===== config.mk =====
export PLATFORM = ihp-sg13g2
export DESIGN_NAME = fetch_decode_ctrl_flat
export DESIGN_NICKNAME = d
export VERILOG_FILES = /design/src/rtl/fetch_decode_ctrl_if.sv /design/src/rtl/fetch_decode_ctrl.sv /design/src/flat_wrapper.sv
export SDC_FILE = /design/constraint.sdc
export NUM_CORES = 1
export LEC_CHECK = 0
export ABC_CLOCK_PERIOD_IN_PS = 2470
export CAP_MARGIN = 20
export CORE_AREA = 24 24 87 90
export CTS_BUF_LIST = sg13g2_buf_2 sg13g2_buf_4 sg13g2_buf_8
export CTS_CLUSTER_DIAMETER = 50
export CTS_CLUSTER_SIZE = 5
export DETAILED_ROUTE_END_ITERATION = 7
export DIE_AREA = 0 0 111 114
export DONT_BUFFER_PORTS = 1
export GPL_TIMING_DRIVEN = 0
export HOLD_SLACK_MARGIN = 0.08
export PLACE_DENSITY = 0.81
export SYNTH_ARGS = -nofsm -noshare
export SYNTH_HDL_FRONTEND = slang
export SYNTH_SLANG_ARGS = --single-unit

===== constraint.sdc =====
create_clock -name clock -period 2.47 [get_ports clock]
set_clock_uncertainty 0.05 [all_clocks]
set_input_delay 0 -clock clock [delete_from_list [all_inputs] [get_ports clock]]
set_output_delay 0 -clock clock [all_outputs]
set_load 0.02 [all_outputs]

===== src/rtl/fetch_decode_ctrl_if.sv =====
// Control bundle between the fetch/decode pipeline and its sequencer.
// slave: the sequencer (status in, controls out); master: the pipeline.
interface fetch_decode_ctrl_if #(
    parameter int REG_W = 5,
    parameter int CNT_W = 16
);
    logic             i_ready;
    logic             m_busy;
    logic             exc;
    logic             x_branch_taken;
    logic             x_mem_read;
    logic [REG_W-1:0] x_rd;
    logic [REG_W-1:0] d_rs;
    logic [REG_W-1:0] d_rt;
    logic             d_uses_rs;
    logic             d_uses_rt;
    logic [1:0]       pc_sel;
    logic             f_stall;
    logic             fd_hold;
    logic             fd_flush;
    logic             dx_flush;
    logic             pipe_hold;
    logic [1:0]       state;
    logic [CNT_W-1:0] stall_cnt;

    modport master (
        output i_ready, m_busy, exc, x_branch_taken, x_mem_read,
        output x_rd, d_rs, d_rt, d_uses_rs, d_uses_rt,
        input  pc_sel, f_stall, fd_hold, fd_flush, dx_flush,
        input  pipe_hold, state, stall_cnt
    );

    modport slave (
        input  i_ready, m_busy, exc, x_branch_taken, x_mem_read,
        input  x_rd, d_rs, d_rt, d_uses_rs, d_uses_rt,
        output pc_sel, f_stall, fd_hold, fd_flush, dx_flush,
        output pipe_hold, state, stall_cnt
    );
endinterface


===== src/rtl/fetch_decode_ctrl.sv =====
// Fetch / F-D sequencer: PC select, stall, hold and flush controls.
// Ports: clock, reset (async active-low), bus (slave modport).
module fetch_decode_ctrl #(
    parameter int REG_W   = 5,
    parameter int BUBBLES = 1,
    parameter int CNT_W   = 16
) (
    input logic               clock,
    input logic               reset,
    fetch_decode_ctrl_if.slave bus
);
    typedef enum logic [1:0] {
        RUN      = 2'd0,
        MEMWAIT  = 2'd1,
        REDIRECT = 2'd2,
        IMISS    = 2'd3
    } state_e;

    localparam logic [2:0] BUB = 3'(BUBBLES);

    state_e           state_q, state_d;
    logic [2:0]       bub_q, bub_d;
    logic [CNT_W-1:0] cnt_q, cnt_d;

    logic       load_use;
    logic       miss_wait;
    state_e     redir_st;
    logic [1:0] pc_sel;
    logic       f_stall, fd_hold, fd_flush, dx_flush, pipe_hold;

    always_ff @(posedge clock or negedge reset) begin
        if (!reset) begin
            state_q <= RUN;
            bub_q   <= 3'd0;
            cnt_q   <= '0;
        end else begin
            state_q <= state_d;
            bub_q   <= bub_d;
            cnt_q   <= cnt_d;
        end
    end

    always_comb begin
        pc_sel    = 2'b00;
        f_stall   = 1'b0;
        fd_hold   = 1'b0;
        fd_flush  = 1'b0;
        dx_flush  = 1'b0;
        pipe_hold = 1'b0;
        state_d   = state_q;
        bub_d     = bub_q;
        miss_wait = 1'b0;
        redir_st  = (BUB != 3'd0) ? REDIRECT : RUN;
        load_use  = bus.x_mem_read && (bus.x_rd != '0) &&
                    ((bus.d_uses_rs && (bus.d_rs == bus.x_rd)) ||
                     (bus.d_uses_rt && (bus.d_rt == bus.x_rd)));

        if (bus.exc) begin
            pc_sel   = 2'b10;
            fd_flush = 1'b1;
            dx_flush = 1'b1;
            bub_d    = BUB;
            state_d  = redir_st;
        end else if (bus.m_busy) begin
            // Freeze everything; a pending branch is re-seen after busy drops.
            f_stall   = 1'b1;
            fd_hold   = 1'b1;
            pipe_hold = 1'b1;
            state_d   = MEMWAIT;
        end else if (bus.x_branch_taken) begin
            pc_sel   = 2'b01;
            fd_flush = 1'b1;
            dx_flush = 1'b1;
            bub_d    = BUB;
            state_d  = redir_st;
        end else if (state_q == REDIRECT) begin
            fd_flush = 1'b1;
            bub_d    = bub_q - 3'd1;
            if (bub_q <= 3'd1) begin
                bub_d   = 3'd0;
                state_d = bus.i_ready ? RUN : IMISS;
            end
        end else begin
            // RUN, released MEMWAIT, or IMISS: decode holds a bubble
            // while the miss persists, so no hazard check then.
            miss_wait = (state_q == IMISS) && !bus.i_ready;
            if (load_use && !miss_wait) begin
                f_stall  = 1'b1;
                fd_hold  = 1'b1;
                dx_flush = 1'b1;
                state_d  = RUN;
            end else if (!bus.i_ready) begin
                f_stall  = 1'b1;
                fd_flush = 1'b1;
                state_d  = IMISS;
            end else begin
                state_d = RUN;
            end
        end
    end

    always_comb begin
        cnt_d = cnt_q;
        if (f_stall && (cnt_q != '1)) begin
            cnt_d = cnt_q + 1'b1;
        end
    end

    // Reset holds fetch stalled and F/D bubbled regardless of inputs.
    always_comb begin
        if (!reset) begin
            bus.pc_sel    = 2'b00;
            bus.f_stall   = 1'b1;
            bus.fd_hold   = 1'b0;
            bus.fd_flush  = 1'b1;
            bus.dx_flush  = 1'b0;
            bus.pipe_hold = 1'b0;
        end else begin
            bus.pc_sel    = pc_sel;
            bus.f_stall   = f_stall;
            bus.fd_hold   = fd_hold;
            bus.fd_flush  = fd_flush;
            bus.dx_flush  = dx_flush;
            bus.pipe_hold = pipe_hold;
        end
    end

    assign bus.state     = state_q;
    assign bus.stall_cnt = cnt_q;
endmodule

===== src/flat_wrapper.sv =====
// flat-port wrapper written by rule: the top's interface ports become plain ports
module fetch_decode_ctrl_flat 
#(
    parameter int REG_W   = 5,
    parameter int BUBBLES = 1,
    parameter int CNT_W   = 16
)
  (clock, reset, bus_i_ready, bus_m_busy, bus_exc, bus_x_branch_taken, bus_x_mem_read, bus_x_rd, bus_d_rs, bus_d_rt, bus_d_uses_rs, bus_d_uses_rt, bus_pc_sel, bus_f_stall, bus_fd_hold, bus_fd_flush, bus_dx_flush, bus_pipe_hold, bus_state, bus_stall_cnt);
  fetch_decode_ctrl_if #(.REG_W(REG_W), .CNT_W(CNT_W)) bus_i ();
  input logic clock;
  input logic reset;
  input wire logic [$bits(bus_i.i_ready)-1:0] bus_i_ready;
  input wire logic [$bits(bus_i.m_busy)-1:0] bus_m_busy;
  input wire logic [$bits(bus_i.exc)-1:0] bus_exc;
  input wire logic [$bits(bus_i.x_branch_taken)-1:0] bus_x_branch_taken;
  input wire logic [$bits(bus_i.x_mem_read)-1:0] bus_x_mem_read;
  input wire logic [$bits(bus_i.x_rd)-1:0] bus_x_rd;
  input wire logic [$bits(bus_i.d_rs)-1:0] bus_d_rs;
  input wire logic [$bits(bus_i.d_rt)-1:0] bus_d_rt;
  input wire logic [$bits(bus_i.d_uses_rs)-1:0] bus_d_uses_rs;
  input wire logic [$bits(bus_i.d_uses_rt)-1:0] bus_d_uses_rt;
  output wire logic [$bits(bus_i.pc_sel)-1:0] bus_pc_sel;
  output wire logic [$bits(bus_i.f_stall)-1:0] bus_f_stall;
  output wire logic [$bits(bus_i.fd_hold)-1:0] bus_fd_hold;
  output wire logic [$bits(bus_i.fd_flush)-1:0] bus_fd_flush;
  output wire logic [$bits(bus_i.dx_flush)-1:0] bus_dx_flush;
  output wire logic [$bits(bus_i.pipe_hold)-1:0] bus_pipe_hold;
  output wire logic [$bits(bus_i.state)-1:0] bus_state;
  output wire logic [$bits(bus_i.stall_cnt)-1:0] bus_stall_cnt;
  assign bus_i.i_ready = bus_i_ready;
  assign bus_i.m_busy = bus_m_busy;
  assign bus_i.exc = bus_exc;
  assign bus_i.x_branch_taken = bus_x_branch_taken;
  assign bus_i.x_mem_read = bus_x_mem_read;
  assign bus_i.x_rd = bus_x_rd;
  assign bus_i.d_rs = bus_d_rs;
  assign bus_i.d_rt = bus_d_rt;
  assign bus_i.d_uses_rs = bus_d_uses_rs;
  assign bus_i.d_uses_rt = bus_d_uses_rt;
  assign bus_pc_sel = bus_i.pc_sel;
  assign bus_f_stall = bus_i.f_stall;
  assign bus_fd_hold = bus_i.fd_hold;
  assign bus_fd_flush = bus_i.fd_flush;
  assign bus_dx_flush = bus_i.dx_flush;
  assign bus_pipe_hold = bus_i.pipe_hold;
  assign bus_state = bus_i.state;
  assign bus_stall_cnt = bus_i.stall_cnt;
  fetch_decode_ctrl #(.REG_W(REG_W), .BUBBLES(BUBBLES), .CNT_W(CNT_W)) u_core (.clock(clock), .reset(reset), .bus(bus_i));
endmodule

# Word level (Yosys, flattened, before mapping)
# Index checks and enable logic that the tools add are counted.
op_classes:
  add_sub_neg: 2
  multipliers: 0
  div_mod_pow: 0
  n_lt_le_gt_ge: 1
  n_eq_ne: 7
  shifts: 0
  n_mux: 42
  n_bitwise: 0
  reduce_logical: 13
ops:
  columns: ["operator", "count"]
  rows:
  - ["1-bit 2-to-1 mux", 27]
  - ["2-bit 2-to-1 mux", 10]
  - ["16-bit by 1-bit adder with 16-bit output, second input constant", 1]
  - ["16-bit inequality test, second input constant", 1]
  - ["3-bit 2-to-1 mux", 5]
  - ["5-bit == test", 2]
  - ["1-bit logical AND", 7]
  - ["5-bit inequality test, second input constant", 1]
  - ["5-bit nonzero test", 1]
  - ["2-bit == test, second input constant", 2]
  - ["3-bit by 1-bit <= comparator with 1-bit output, second input constant", 1]
  - ["3-bit nonzero test", 1]
  - ["3-bit by 1-bit subtractor with 3-bit output, second input constant", 1]
  - ["1-bit zero test", 2]
  - ["2-bit by 1-bit inequality test with 1-bit output, second input constant", 1]
  - ["2-bit AND reduction", 1]
  - ["1-bit logical OR", 1]
totals:
  reg_bits: 21
  latch_bits: 0
  ram_bits: 0
  rom_bits: 0
  in_bits: 24
  out_inout_bits: 25
  word_cells: 68
  n_memories: 0

# Logic depth before layout (Yosys ltp)
# Gate-level depths: netlist of run 1.
logic_depth:
  depth_word: 11
  depth_mapped: 8
  ltp_nobuf: 6

# Worst setup path before layout of run 1
# OpenSTA, ideal clock, no wires.
synth_timing:
  path_kind: "register to register"
  startpoint: "register u_core.cnt_q[2] (netlist: u_core.bus.stall_cnt[2])"
  endpoint: "register u_core.cnt_q[3] (netlist: u_core.bus.stall_cnt[3])"
  setup_time_ns: 0.128
  arrival_ns: 1.166
  required_time_ns: 2.292
  slack_ns: 1.126
  stages_incl_launch_ff: 9
  path_buffers: 2
  period_less_slack_ns: 1.344
  path_cell_list: "dfrbpq_1 and4_1 and4_1 buf_8 and3_2 a21oi_2 buf_4 nand4_1 xnor2_1"
synth_via:
  elab_chain_len: 2
  word_cells_on_any_way: 3
  cone_classes: "1 x add/sub; 1 x eq/ne; 1 x reduce/logical"
synth_lines:
  columns: ["item", "line_no", "source"]
  rows:
  - ["from (decl)", "fetch_decode_ctrl.sv:23", "logic [CNT_W-1:0] cnt_q, cnt_d;"]
  - ["from (signal assigned)", "fetch_decode_ctrl.sv:39", "cnt_q <= cnt_d;"]
  - ["branches (longest 2 deep; another with 16-bit by 1-bit adder with 16-bit output)", null, null]
# Several ways; the timed one is not identified.
# A chain may end at the register's enable or synchronous reset.

# Worst setup path in the final report of run 1
layout_timing:
  startpoint: "register u_core.state_q[1] (netlist: u_core.bus.state[1])"
  endpoint: "register u_core.state_q[1] (netlist: u_core.bus.state[1])"
layout_via:
  elab_chain_len: 9
  word_cells_on_any_way: 11
  cone_classes: "3 x eq/ne; 5 x mux; 3 x reduce/logical"
layout_lines:
  columns: ["item", "line_no", "source"]
  rows:
  - ["from (decl)", "fetch_decode_ctrl.sv:21", "state_e state_q, state_d;"]
  - ["from (signal assigned)", "fetch_decode_ctrl.sv:37", "state_q <= state_d;"]
  - ["2-bit == test", "fetch_decode_ctrl.sv:86", "miss_wait = (state_q == IMISS) && !bus.i_ready;"]
  - ["1-bit logical AND", "fetch_decode_ctrl.sv:86", null]
  - ["1-bit zero test", "fetch_decode_ctrl.sv:87", "if (load_use && !miss_wait) begin"]
  - ["1-bit logical AND", "fetch_decode_ctrl.sv:87", null]
  - ["2-bit 2-to-1 mux", "fetch_decode_ctrl.sv:87", null]
  - ["2-bit 2-to-1 mux", "fetch_decode_ctrl.sv:76", "end else if (state_q == REDIRECT) begin"]
  - ["2-bit 2-to-1 mux", "fetch_decode_ctrl.sv:70", "end else if (bus.x_branch_taken) begin"]
  - ["2-bit 2-to-1 mux", "fetch_decode_ctrl.sv:64", "end else if (bus.m_busy) begin"]
  - ["2-bit 2-to-1 mux", "fetch_decode_ctrl.sv:58", "if (bus.exc) begin"]
# Several ways; a longest one is shown, not always the timed one.

==> reports/results.tsv, run 1 <==
metric	value	unit
count leader, synth	dfrbpq_1	
core area	3803	sq um
Yosys warnings	1	
antenna diode count	0	
Layout area overhead	9.256	%
Initial Util	60.31	%
relative slew slack	84.22	%
Post-synth top flop	dfrbpq_1	
CP Class	reg -> reg	
DR iter-0 viols	65	
Die Width	111	microns
vias per inst	6.710	
Pwr Density	312.3	nW/um^2
max-slew violation count	0	
TritonCTS clock tree	done	
unrepaired setup endpoints after global routing	no	
Crit Path Max Fanout	5	
post-place setup slack	0.8361	ns
FP Rows	16	
setup violators final	0	
clock sink total	21	
Max IR drop VDD	1.279	mV
max-fanout violation count	0	
Hold Crit Class	in -> out	
tap cells	0	
Pleak	96.10	nW
H-tree level count	2	
first-pass GRT wire length	7.351	mm
Slew @ Worst Pin	0.3956	ns
GRT overflow	0	
Die H	114	microns
Routability Congestion	0.5683	
Final Util	65.89	%
Avg Cell Area, Syn	16.99	sq um
cts repair resizes	0	
port bufs	0	
via count of the routed design	1040	
f_max	0.5775	GHz
final hold viol count	0	
min Tclk post-route	1.732	ns
io pins	49	
# fillers	181	
largest net degree at the start of global routing	22	
die area	12650	sq um
Clock Tree Root	buf_2	
Syn Inst Count	135	
WP data arrival	1.77	ns
crit share post-route	70.10	%
drt wl/cell	31.63	microns
final-stage net count	178	
Synth Register Bits	21	
TritonCTS buffer count	5	
Area contributors post-synth	dfrbpq_1 (45%), xnor2_1 (9.5%), xor2_1 (5.1%)	
dpl hpwl	3.867	mm
residual DRC count	0	
Reg clk slew, reported paths	0.07	ns
hold_buf cts	7	
post-route setup slack	0.7385	ns
largest area contributor in the netlist	dfrbpq_1	
part of the Yosys area used for sequential elements	44.86	%
Post-Synthesis Net Count	159	
initial antenna violation count	0	
clk buf depth	2	
Cell Area, Synth	2293	sq um
post-synthesis cell type count	29	
Worst Path Required	2.51	ns
WL final	4.903	mm
antenna viol nets, final	0	
share of the synthesized area in the top cell type	44.86	%
startpoint type of the worst setup path	flop	
outcome	completed	
via count of the first global-routing pass	987	
max-cap violations	0	
Clock Latency Late Sink	0.20	ns
TritonRoute pass-1 iters	4	
Setup Fix Bufs, Post-CTS	0	
share of cells above drive strength 1	9.677	%
crit end category	flop	
top cell types by occurrence after synthesis	dfrbpq_1 (21), xnor2_1 (15), inv_1 (9), nand4_1 (9), o21ai_1 (9)	
setup_tns	0	ns
GR Util All Layers	5.538	%
==> worst paths after layout <==
| kind | to | start | slack, ns | cells after the start |
|---|---|---|---|---|
| max | u_core.bus.state[1] | u_core.bus.state[1] | 0.74 | 7 |
| min | bus_pc_sel[1] | reset | 0.09 | 2 |
| max reg2reg | u_core.bus.state[1] | u_core.bus.state[1] | 0.74 | 7 |
| min reg2reg | u_core.bub_q[2] | u_core.bub_q[2] | 0.26 | 2 |
| max in group asynchronous | u_core.bus.stall_cnt[6] | reset | 1.62 | 3 |
| min in group asynchronous | u_core.bus.stall_cnt[4] | reset | 0.44 | 2 |
==> final cells by class <==
cell class                 instances  area (sq um)  area share, %
clock buffer                       5         45.36          1.810
multi-input combinational        101          1139          45.47
buffer                             4         76.20          3.041
inverter                           9         48.99          1.955
timing repair buffer              12         150.6          6.010
clock inverter                     3         16.33         0.6517
sequential                        21          1029          41.06
==> power by group <==
part,total (mW),switching (mW),internal [mW]
Combinational,0.0926,0.0442,0.0483
Clock,0.116,0.0717,0.0440
Sequential,0.574,0.0601,0.514
Total,0.783,0.176,0.606
==> critical path: stages (launching register included) <==
cell and delay (ns):
dfrbpq_1 0.29, nand2b_1 0.13, nor4_1 0.15, or2_1 0.12, a21oi_1 0.05, dlygate4sd3_1 0.42, o21ai_1 0.04, dlygate4sd3_1 0.37
==> stage by stage <==
step	hold slack, ns	instances	power, mW	area, sq um
floorplan	0.008859	135	0.6373	2293
global placement	0.02217	135	0.6576	2293
detailed placement	0.02033	137	0.6640	2308
CTS	0.09020	152	0.7873	2484
global route	0.09826	155	0.8187	2506
finish	0.09214	155	0.7825	2506
==> state kept, by name, indices dropped and copies added (netlist names) <==
name	count
u_core.bub_q	3
u_core.bus.stall_cnt	16
u_core.bus.state	2
==> per-layer routing <==
layer	share of wire (%)	track usage, %	up-vias	routed length, microns
Metal3	38	7.218	26	1873
Metal1	-	-	523	-
Metal2	60	16.20	491	2923
Metal5	0	0	-	0
Metal4	2.2	0	0	106
==> layout by cell type, fill, tap and decap left out, drive strengths merged <==
master / n
a22oi: 1
dfrbpq: 21
nand3: 6
buf: 14
xor2: 8
nor4: 3
and4: 3
a21o: 2
nor2: 8
nand2: 7
xnor2: 15
dlygate4sd3: 7
and3: 2
a221oi: 1
or2: 4
nand4: 9
o21ai: 9
a21oi: 7
and2: 9
or4: 1
inv: 12
mux2: 3
nor3: 1
nand2b: 2
==> cells by family (layout without fill, tap and decap cells) <==
group           count (synthesis)  count (layout)  share of synthesized area [%]
mux                             3               3                          2.373
flops                          21              21                          44.86
buf+inv                        13              33                          5.459
simple gates                   55              55                          23.97
compound gates                 20              20                          8.780
xor+xnor                       23              23                          14.56
(Power assumes the default switching activity.)
==> run 2: changes to the inputs <==
--- a/config.mk
+++ b/config.mk
@@ -5,18 +5,19 @@
 export SDC_FILE = /design/constraint.sdc
 export NUM_CORES = 1
 export LEC_CHECK = 0
-export ABC_CLOCK_PERIOD_IN_PS = 2470
+export ABC_AREA = 1
+export ABC_CLOCK_PERIOD_IN_PS = 1800
 export CAP_MARGIN = 20
-export CORE_AREA = 24 24 87 90
+export CORE_MARGIN = 24
+export CORE_UTILIZATION = 60
 export CTS_BUF_LIST = sg13g2_buf_2 sg13g2_buf_4 sg13g2_buf_8
 export CTS_CLUSTER_DIAMETER = 50
 export CTS_CLUSTER_SIZE = 5
 export DETAILED_ROUTE_END_ITERATION = 7
-export DIE_AREA = 0 0 111 114
 export DONT_BUFFER_PORTS = 1
 export GPL_TIMING_DRIVEN = 0
 export HOLD_SLACK_MARGIN = 0.08
-export PLACE_DENSITY = 0.81
+export PLACE_DENSITY = 0.82
 export SYNTH_ARGS = -nofsm -noshare
 export SYNTH_HDL_FRONTEND = slang
 export SYNTH_SLANG_ARGS = --single-unit
==> constraint.sdc (replaced) <==
create_clock -name clock -period 1.8 [get_ports clock]
set_clock_uncertainty 0.05 [all_clocks]
set_input_delay 0 -clock clock [delete_from_list [all_inputs] [get_ports clock]]
set_output_delay 0 -clock clock [all_outputs]
set_load 0.02 [all_outputs]
==> run 2 against run 1 <==
- routed wire length rose by 26%
- worst setup slack lost 0.69 ns
- synthesized cell count is 36% higher
- maximum frequency decreased by 1.0%
- global-route usage grew 0.71 points
- total power is 38% higher
- combinational power grew 76%
- flip-flop and latch count did not move
- sequential share of layout area is 6.0 points lower
- sequential power is 32% higher
- core utilization up 10 points
- area after synthesis grew 8.2%
- critical path type unchanged
==> reports/results.tsv, run 2 <==
metric	value	unit	change
r2r startpoint	u_core.bus.stall_cnt[0]		
relative slew slack	85.39	%	+1.2 points
Initial Util	63.81	%	+3.5 points
max-cap violations	0		unchanged
Slew @ Worst Pin	0.3664	ns	-0.02924 ns
most frequent cells in the layout	nand3_1 (36), buf_1 (29), nand2_1 (26), inv_1 (26), dfrbpq_1 (17)		
most common cell after layout, fill and taps aside	nand3_1		
Hold Crit Class	in -> reg		
antenna diode count	0		unchanged
min Tclk post-route	1.749	ns	+0.01758 ns
drt wl/cell	26.67	microns	-16%
first-pass GRT wire length	8.640	mm	+18%
GRT overflow	0		unchanged
TritonCTS clock tree	done		
initial antenna violation count	0		unchanged
antenna viol nets, final	0		unchanged
Pwr Density	366.7	nW/um^2	+17%
Layout Cells excl Fill	231		+49%
WP data arrival	1.78	ns	about the same
Max IR drop VDD	5.459	mV	+330%
dpl hpwl	4.156	mm	+7.5%
max-slew violation count	0		unchanged
largest area contributor in the netlist	dfrbpq_1		
f_max	0.5717	GHz	-1.0%
post-synthesis cell type count	25		-14%
tap cells	0		unchanged
most used routing layer	Metal2		
clk buf depth	2		unchanged
FP Rows	16		unchanged
Syn Inst Count	184		+36%
Area contributors post-synth	dfrbpq_1 (41%), nand3_1 (13%), nand2_1 (8.2%)		
placed cell area	2518	sq um	+9.1%
CP startpoint	u_core.bus.stall_cnt[0]		
Layout area overhead	18.93	%	
max-fanout violation count	0		unchanged
final hold viol count	0		unchanged
core area	3890	sq um	+2.3%
crit share post-route	97.17	%	+27 points
startpoint type of the worst setup path	flop		
via count of the first global-routing pass	1343		+36%
crit end category	flop		
Post-Synthesis Net Count	208		+31%
Placed Cells	189		+38%
clock sink total	21		unchanged
hold path start	bus_x_mem_read		
DR iter-0 viols	92		+42%
Avg Cell Area, Syn	13.49	sq um	-21%
final-stage net count	254		+43%
Crit Path Max Fanout	8		+3
Cell Area, Synth	2482	sq um	+8.2%
Power, Total	1.083	mW	+38%
Clock Tree Root	buf_2		
Pleak	77.74	nW	-19%
hold slack	0.1131	ns	+0.02091 ns
Metal2 GRT Util	16.56	%	+0.36 points
count leader, synth	nand3_1		
Metal4 Usage GRT	0.3434	%	+0.34 points
Largest register FFs	16		unchanged
largest net degree at the start of global routing	25		+14%
port bufs	0		unchanged
share of cells above drive strength 1	10.82	%	+1.1 points
Yosys warnings	1		unchanged
Routability Congestion	0.5405		-4.9%
io pins	49		unchanged
GR Util All Layers	6.249	%	+0.71 points
share of the synthesized area in the top cell type	41.45	%	-3.4 points
CP Class	reg -> reg		
residual DRC count	0		unchanged
TritonRoute pass-1 iters	4		unchanged
WL final	6.160	mm	+26%
post-place setup slack	-0.4936	ns	-1.330 ns
Clock Latency Late Sink	0.20	ns	about the same
outcome	completed		
Die H	112.3	microns	-1.5%
Post-synth top flop	dfrbpq_1		
post-route setup slack	0.05088	ns	-0.6876 ns
die area	12620	sq um	-0.30%
vias per inst	6.364		-5.2%
Synth Register Bits	21		unchanged
Die Width	112.3	microns	+1.2%
part of the Yosys area used for sequential elements	41.45	%	-3.4 points
H-tree level count	2		unchanged
Worst Path Required	1.83	ns	-0.68 ns
design area	2952	sq um	+18%
setup violators final	0		unchanged
top cell types by occurrence after synthesis	nand3_1 (36), nand2_1 (28), inv_1 (23)		
TritonCTS buffer count	5		unchanged
grt Metal3 use	9.067	%	+1.8 points
Reg clk slew, reported paths	0.06	ns	about the same
via count of the routed design	1470		+41%
run 2: layout make-up:
cell class / count / area (sq um)
Multi-Input combinational cell: 136 / 1308
Fill cell: 163 / 938.0
Clock inverter: 3 / 16.33
Timing Repair Buffer: 40 / 390.1
Buffer: 3 / 30.84
Clock buffer: 5 / 45.36
Inverter: 23 / 125.2
Sequential cell: 21 / 1036
run 2: cell families after synthesis:
kind of cell / Yosys count / share of synthesized area, %
simple gates: 102 / 35.75
compound gates: 20 / 7.966
flops: 21 / 41.45
buf+inv: 27 / 6.652
xor+xnor: 14 / 8.187
run 2: worst paths after layout:
path | to | slack, ns | cells past startpoint
worst max-delay path | u_core.bus.stall_cnt[4] | 0.05 | 13
worst min-delay path | u_core.bus.stall_cnt[7] | 0.11 | 6
worst max register to register | u_core.bus.stall_cnt[4] | 0.05 | 13
worst min register to register | u_core.bub_q[2] | 0.23 | 2
max in group asynchronous | u_core.bus.stall_cnt[14] | 1.05 | 3
min in group asynchronous | u_core.bus.stall_cnt[6] | 0.50 | 3
run 2: critical path: stages, from the launching register on:
cell	delay [ns]
dfrbpq_2	0.26
nand2_2	0.09
nor3_2	0.11
nand4_1	0.11
buf_2	0.11
nor3_2	0.09
nand4_1	0.15
buf_2	0.12
nor3_2	0.09
nand3_1	0.15
buf_4	0.12
buf_4	0.09
nand3_1	0.05
nand2_1	0.06
run 2: report_power, final:
| group | total (mW) | internal [mW] | switching [mW] |
|---|---|---|---|
| clock | 0.159 | 0.0604 | 0.0987 |
| combinational | 0.163 | 0.0778 | 0.0855 |
| sequential | 0.760 | 0.693 | 0.0670 |
run 2: timing repair:
| item | CTS | global route |
|---|---|---|
| setup buffers | 10 | 14 |
| endpoints found under the hold margin | 29 | 0 |
| pin swaps | 4 | 5 |
| gates resized for setup | 5 | 10 |
| setup endpoints to repair | 16 | 17 |
| hold buffers | 8 | 0 |
| gates cloned | 0 | 0 |
run 2: metrics by stage:
| step | TNS (ns) | utilization (%) |
|---|---|---|
| finish | 0 | 75.89 |
| global route | -0.9516 | 75.89 |
| CTS | 0 | 71.83 |
| detailed placement | -5.463 | 64.74 |
| global placement | -3.528 | 63.81 |
| floorplan | 0 | - |
run 2: metal layers:
metal | wire [microns] | share of wire [%]
Metal3 | 2467 | 40
Metal4 | 470 | 7.6
Metal2 | 3221 | 52
Metal5 | 0 | 0
==> run 3: changes to the inputs <==
--- a/config.mk
+++ b/config.mk
@@ -6,7 +6,7 @@
 export NUM_CORES = 1
 export LEC_CHECK = 0
 export ABC_AREA = 1
-export ABC_CLOCK_PERIOD_IN_PS = 1800
+export ABC_CLOCK_PERIOD_IN_PS = 2160
 export CAP_MARGIN = 20
 export CORE_MARGIN = 24
 export CORE_UTILIZATION = 60
@@ -17,7 +17,7 @@
 export DONT_BUFFER_PORTS = 1
 export GPL_TIMING_DRIVEN = 0
 export HOLD_SLACK_MARGIN = 0.08
-export PLACE_DENSITY = 0.82
+export PLACE_DENSITY_LB_ADDON = 0.1
 export SYNTH_ARGS = -nofsm -noshare
 export SYNTH_HDL_FRONTEND = slang
 export SYNTH_SLANG_ARGS = --single-unit
==> constraint.sdc (replaced) <==
create_clock -name clock -period 2.16 [get_ports clock]
set_clock_uncertainty 0.05 [all_clocks]
set_input_delay 0 -clock clock [delete_from_list [all_inputs] [get_ports clock]]
set_output_delay 0 -clock clock [all_outputs]
set_load 0.02 [all_outputs]
==> run 3 against run 2 <==
- cell area decreased by 5.2%
- global-route usage is 0.091 points lower
- cell count decreased by 6.5%
- maximum frequency is 14% lower
- via count down 7.4%
- combinational power down 21%
- flip-flop and latch count unchanged
- core utilization down 3.9 points
- register-to-register slack better by 0.07 ns
- critical path depth stayed put
- clock power shrank 13%
- sequential share of layout area grew 1.9 points
- critical path type unchanged
- largest cell class unchanged
- largest power group unchanged
- highest routed layer unchanged
==> reports/results.tsv, run 3 (synthesized netlist as in run 2, its figures left out) <==
metric	value	unit	change
Pleak	82.95	nW	+6.7%
Initial Util	63.81	%	unchanged
post-route setup slack	0.1240	ns	+0.07312 ns
die area	12620	sq um	unchanged
dpl hpwl	4.228	mm	+1.7%
Pwr Density	321.1	nW/um^2	-12%
share of total power in combinational logic	14.3	%	-0.8 points
internal power	0.6859	mW	-17%
f_max	0.4912	GHz	-14%
max-cap violations	0		unchanged
drt wl/cell	26.54	microns	-0.47%
register area	1036	sq um	unchanged
startpoint type of the worst setup path	flop		
first-pass GRT wire length	8.308	mm	-3.8%
final-stage net count	239		-5.9%
Layout area overhead	12.79	%	
Die H	112.3	microns	unchanged
Levels on crit path	13		unchanged
initial antenna violation count	0		unchanged
max-slew violation count	0		unchanged
CP Class	reg -> reg		
Setup crit end	u_core.bus.stall_cnt[2]		
Power, Total	0.8990	mW	-17%
placed cell area	2518	sq um	unchanged
Placed Cells	189		unchanged
Layout Cells excl Fill	216		-6.5%
switching fraction of total power	23.69	%	+0.49 points
port bufs	0		unchanged
Worst Path Required	2.20	ns	+0.37 ns
final hold viol count	0		unchanged
design area	2800	sq um	-5.2%
Clock Tree Root	buf_2		
vias per inst	6.301		-0.99%
R2R Setup Slk	0.12	ns	+0.07 ns
CP Cell Sequence	nand2_2 -> nor3_2 -> nand4_1 -> nor3_2 -> nand4_1 -> buf_2 -> nor2_1 -> nand3_1 -> nand2_1 -> buf_2 -> buf_1 -> nand3_1 -> nand2_1		
min Tclk post-route	2.036	ns	+0.2869 ns
worst path bufs/invs	3		-1
outcome	completed		
clock sink total	21		unchanged
setup_tns	0	ns	unchanged
FP Rows	16		unchanged
Die Width	112.3	microns	unchanged
core area	3890	sq um	unchanged
crit end category	flop		
H-tree level count	2		unchanged
sw power	0.2130	mW	-15%
share of cells above drive strength 1	8.333	%	-2.5 points
most common cell after layout, fill and taps aside	nand3_1		
area of the multi-input gates	1288	sq um	-1.5%
family with the most delay on the worst path	simple AND/OR/NAND/NOR gates		
TritonCTS buffer count	5		unchanged
post-place setup slack	-0.1510	ns	+0.3426 ns
residual DRC count	0		unchanged
DR iter-0 viols	70		-24%
tap cells	0		unchanged
via count of the first global-routing pass	1227		-8.6%
most frequent cells in the layout	nand3_1 (36), nand2_1 (28), inv_1 (26)		
Reg clk slew, reported paths	0.06	ns	about the same
clk buf depth	2		unchanged
# fillers	187		+15%
critical path's slowest cell	dfrbpq_2		
r2r startpoint	u_core.bus.stall_cnt[0]		
Clk pwr share	15.4	%	+0.7 points
Max IR drop VDD	2.808	mV	-49%
largest net degree at the start of global routing	25		unchanged
CP startpoint	u_core.bus.stall_cnt[0]		
max-fanout violation count	0		unchanged
crit share post-route	94.26	%	-2.9 points
Largest register FFs	16		unchanged
setup violators final	0		unchanged
TritonRoute pass-1 iters	4		unchanged
TritonCTS clock tree	done		
WP data arrival	2.07	ns	+0.29 ns
Routability Congestion	0.5142		-4.9%
Crit Path Max Fanout	8		unchanged
GRT overflow	0		unchanged
Reg power frac	70.3	%	about the same
Slew @ Worst Pin	0.3157	ns	-0.05069 ns
WL final	5.733	mm	-6.9%
slowest stage delay, CP	0.26	ns	about the same
relative slew slack	87.41	%	+2.0 points
Clock Latency Late Sink	0.21	ns	about the same
antenna diode count	0		unchanged
io pins	49		unchanged
Worst R2R End	u_core.bus.stall_cnt[2]		
worst hold path stage count	6		unchanged
via count of the routed design	1361		-7.4%
Hold Crit Class	in -> reg		
FF-to-FF path depth	13		unchanged
antenna viol nets, final	0		unchanged
GR Util All Layers	6.158	%	-0.091 points
## run 3: cell types whose count changed in the layout (fill, tap and decap cells not counted)
cell	before	now
a21oi_2	2	1
buf_8	1	0
nand2_2	3	1
nor2_2	2	0
buf_1	29	16
a21oi_1	7	8
nand2_1	26	28
nor2_1	11	13
buf_4	2	1
## run 3: how the worst min path moves through the flow
stage,start,to
floorplan,bus_m_busy,bus_pc_sel[0]
global placement,bus_m_busy,bus_pc_sel[0]
detailed placement,bus_m_busy,bus_pc_sel[0]
CTS,bus_x_mem_read,u_core.bus.stall_cnt[6]
global route,bus_x_mem_read,u_core.bus.stall_cnt[0]
finish,bus_x_mem_read,u_core.bus.stall_cnt[0]
## run 3: timing repair
| action | in CTS | in global routing |
|---|---|---|
| endpoints found under the setup margin | 8 | 8 |
| pin swaps | 1 | 1 |
| setup buffers | 4 | 3 |
| resized for setup | 0 | 4 |
| hold buffers | 8 | 0 |
| endpoints found under the hold margin | 29 | 0 |
## run 3: stage by stage
step | utilization, % | hold slack [ns]
after floorplan | - | 0.008859
after global placement | 63.81 | 0.02220
after detailed placement | 64.74 | 0.02239
after CTS | 70.48 | 0.08068
after global routing | 71.97 | 0.1130
final | 71.97 | 0.09578
## run 3: layer usage
layer   vias up  GRT usage [%]  share of wire, %  routed length (microns)
Metal5        -              0                 0                        0
Metal4        0              0               3.5                      201
Metal3       48          8.981                41                     2346
Metal2      622          16.60                56                     3184
Metal1      691              -                 -                        -
## run 3: area by class of cell
cell class | instances | area share (%)
Multi-Input combinational cell | 136 | 46.01
Buffer | 4 | 1.426
Inverter | 23 | 4.472
Sequential cell | 21 | 37.01
Timing Repair Buffer | 24 | 8.879
Clock inverter | 3 | 0.5833
Clock buffer | 5 | 1.620
## run 3: power groups by stage
stage	registers, mW	logic [mW]	clock network (mW)
after floorplan	0.625	0.0886	0
after global placement	0.636	0.0984	0
after detailed placement	0.638	0.106	0
after CTS	0.628	0.124	0.141
after global routing	0.637	0.143	0.159
final	0.632	0.129	0.138
## run 3: worst register-to-register path: cells and delay by family, from the launching register on
family,cells,stage delay [ns]
buffers and inverters,3,0.41
DFF,1,0.26
and+or+nand+nor,10,1.20
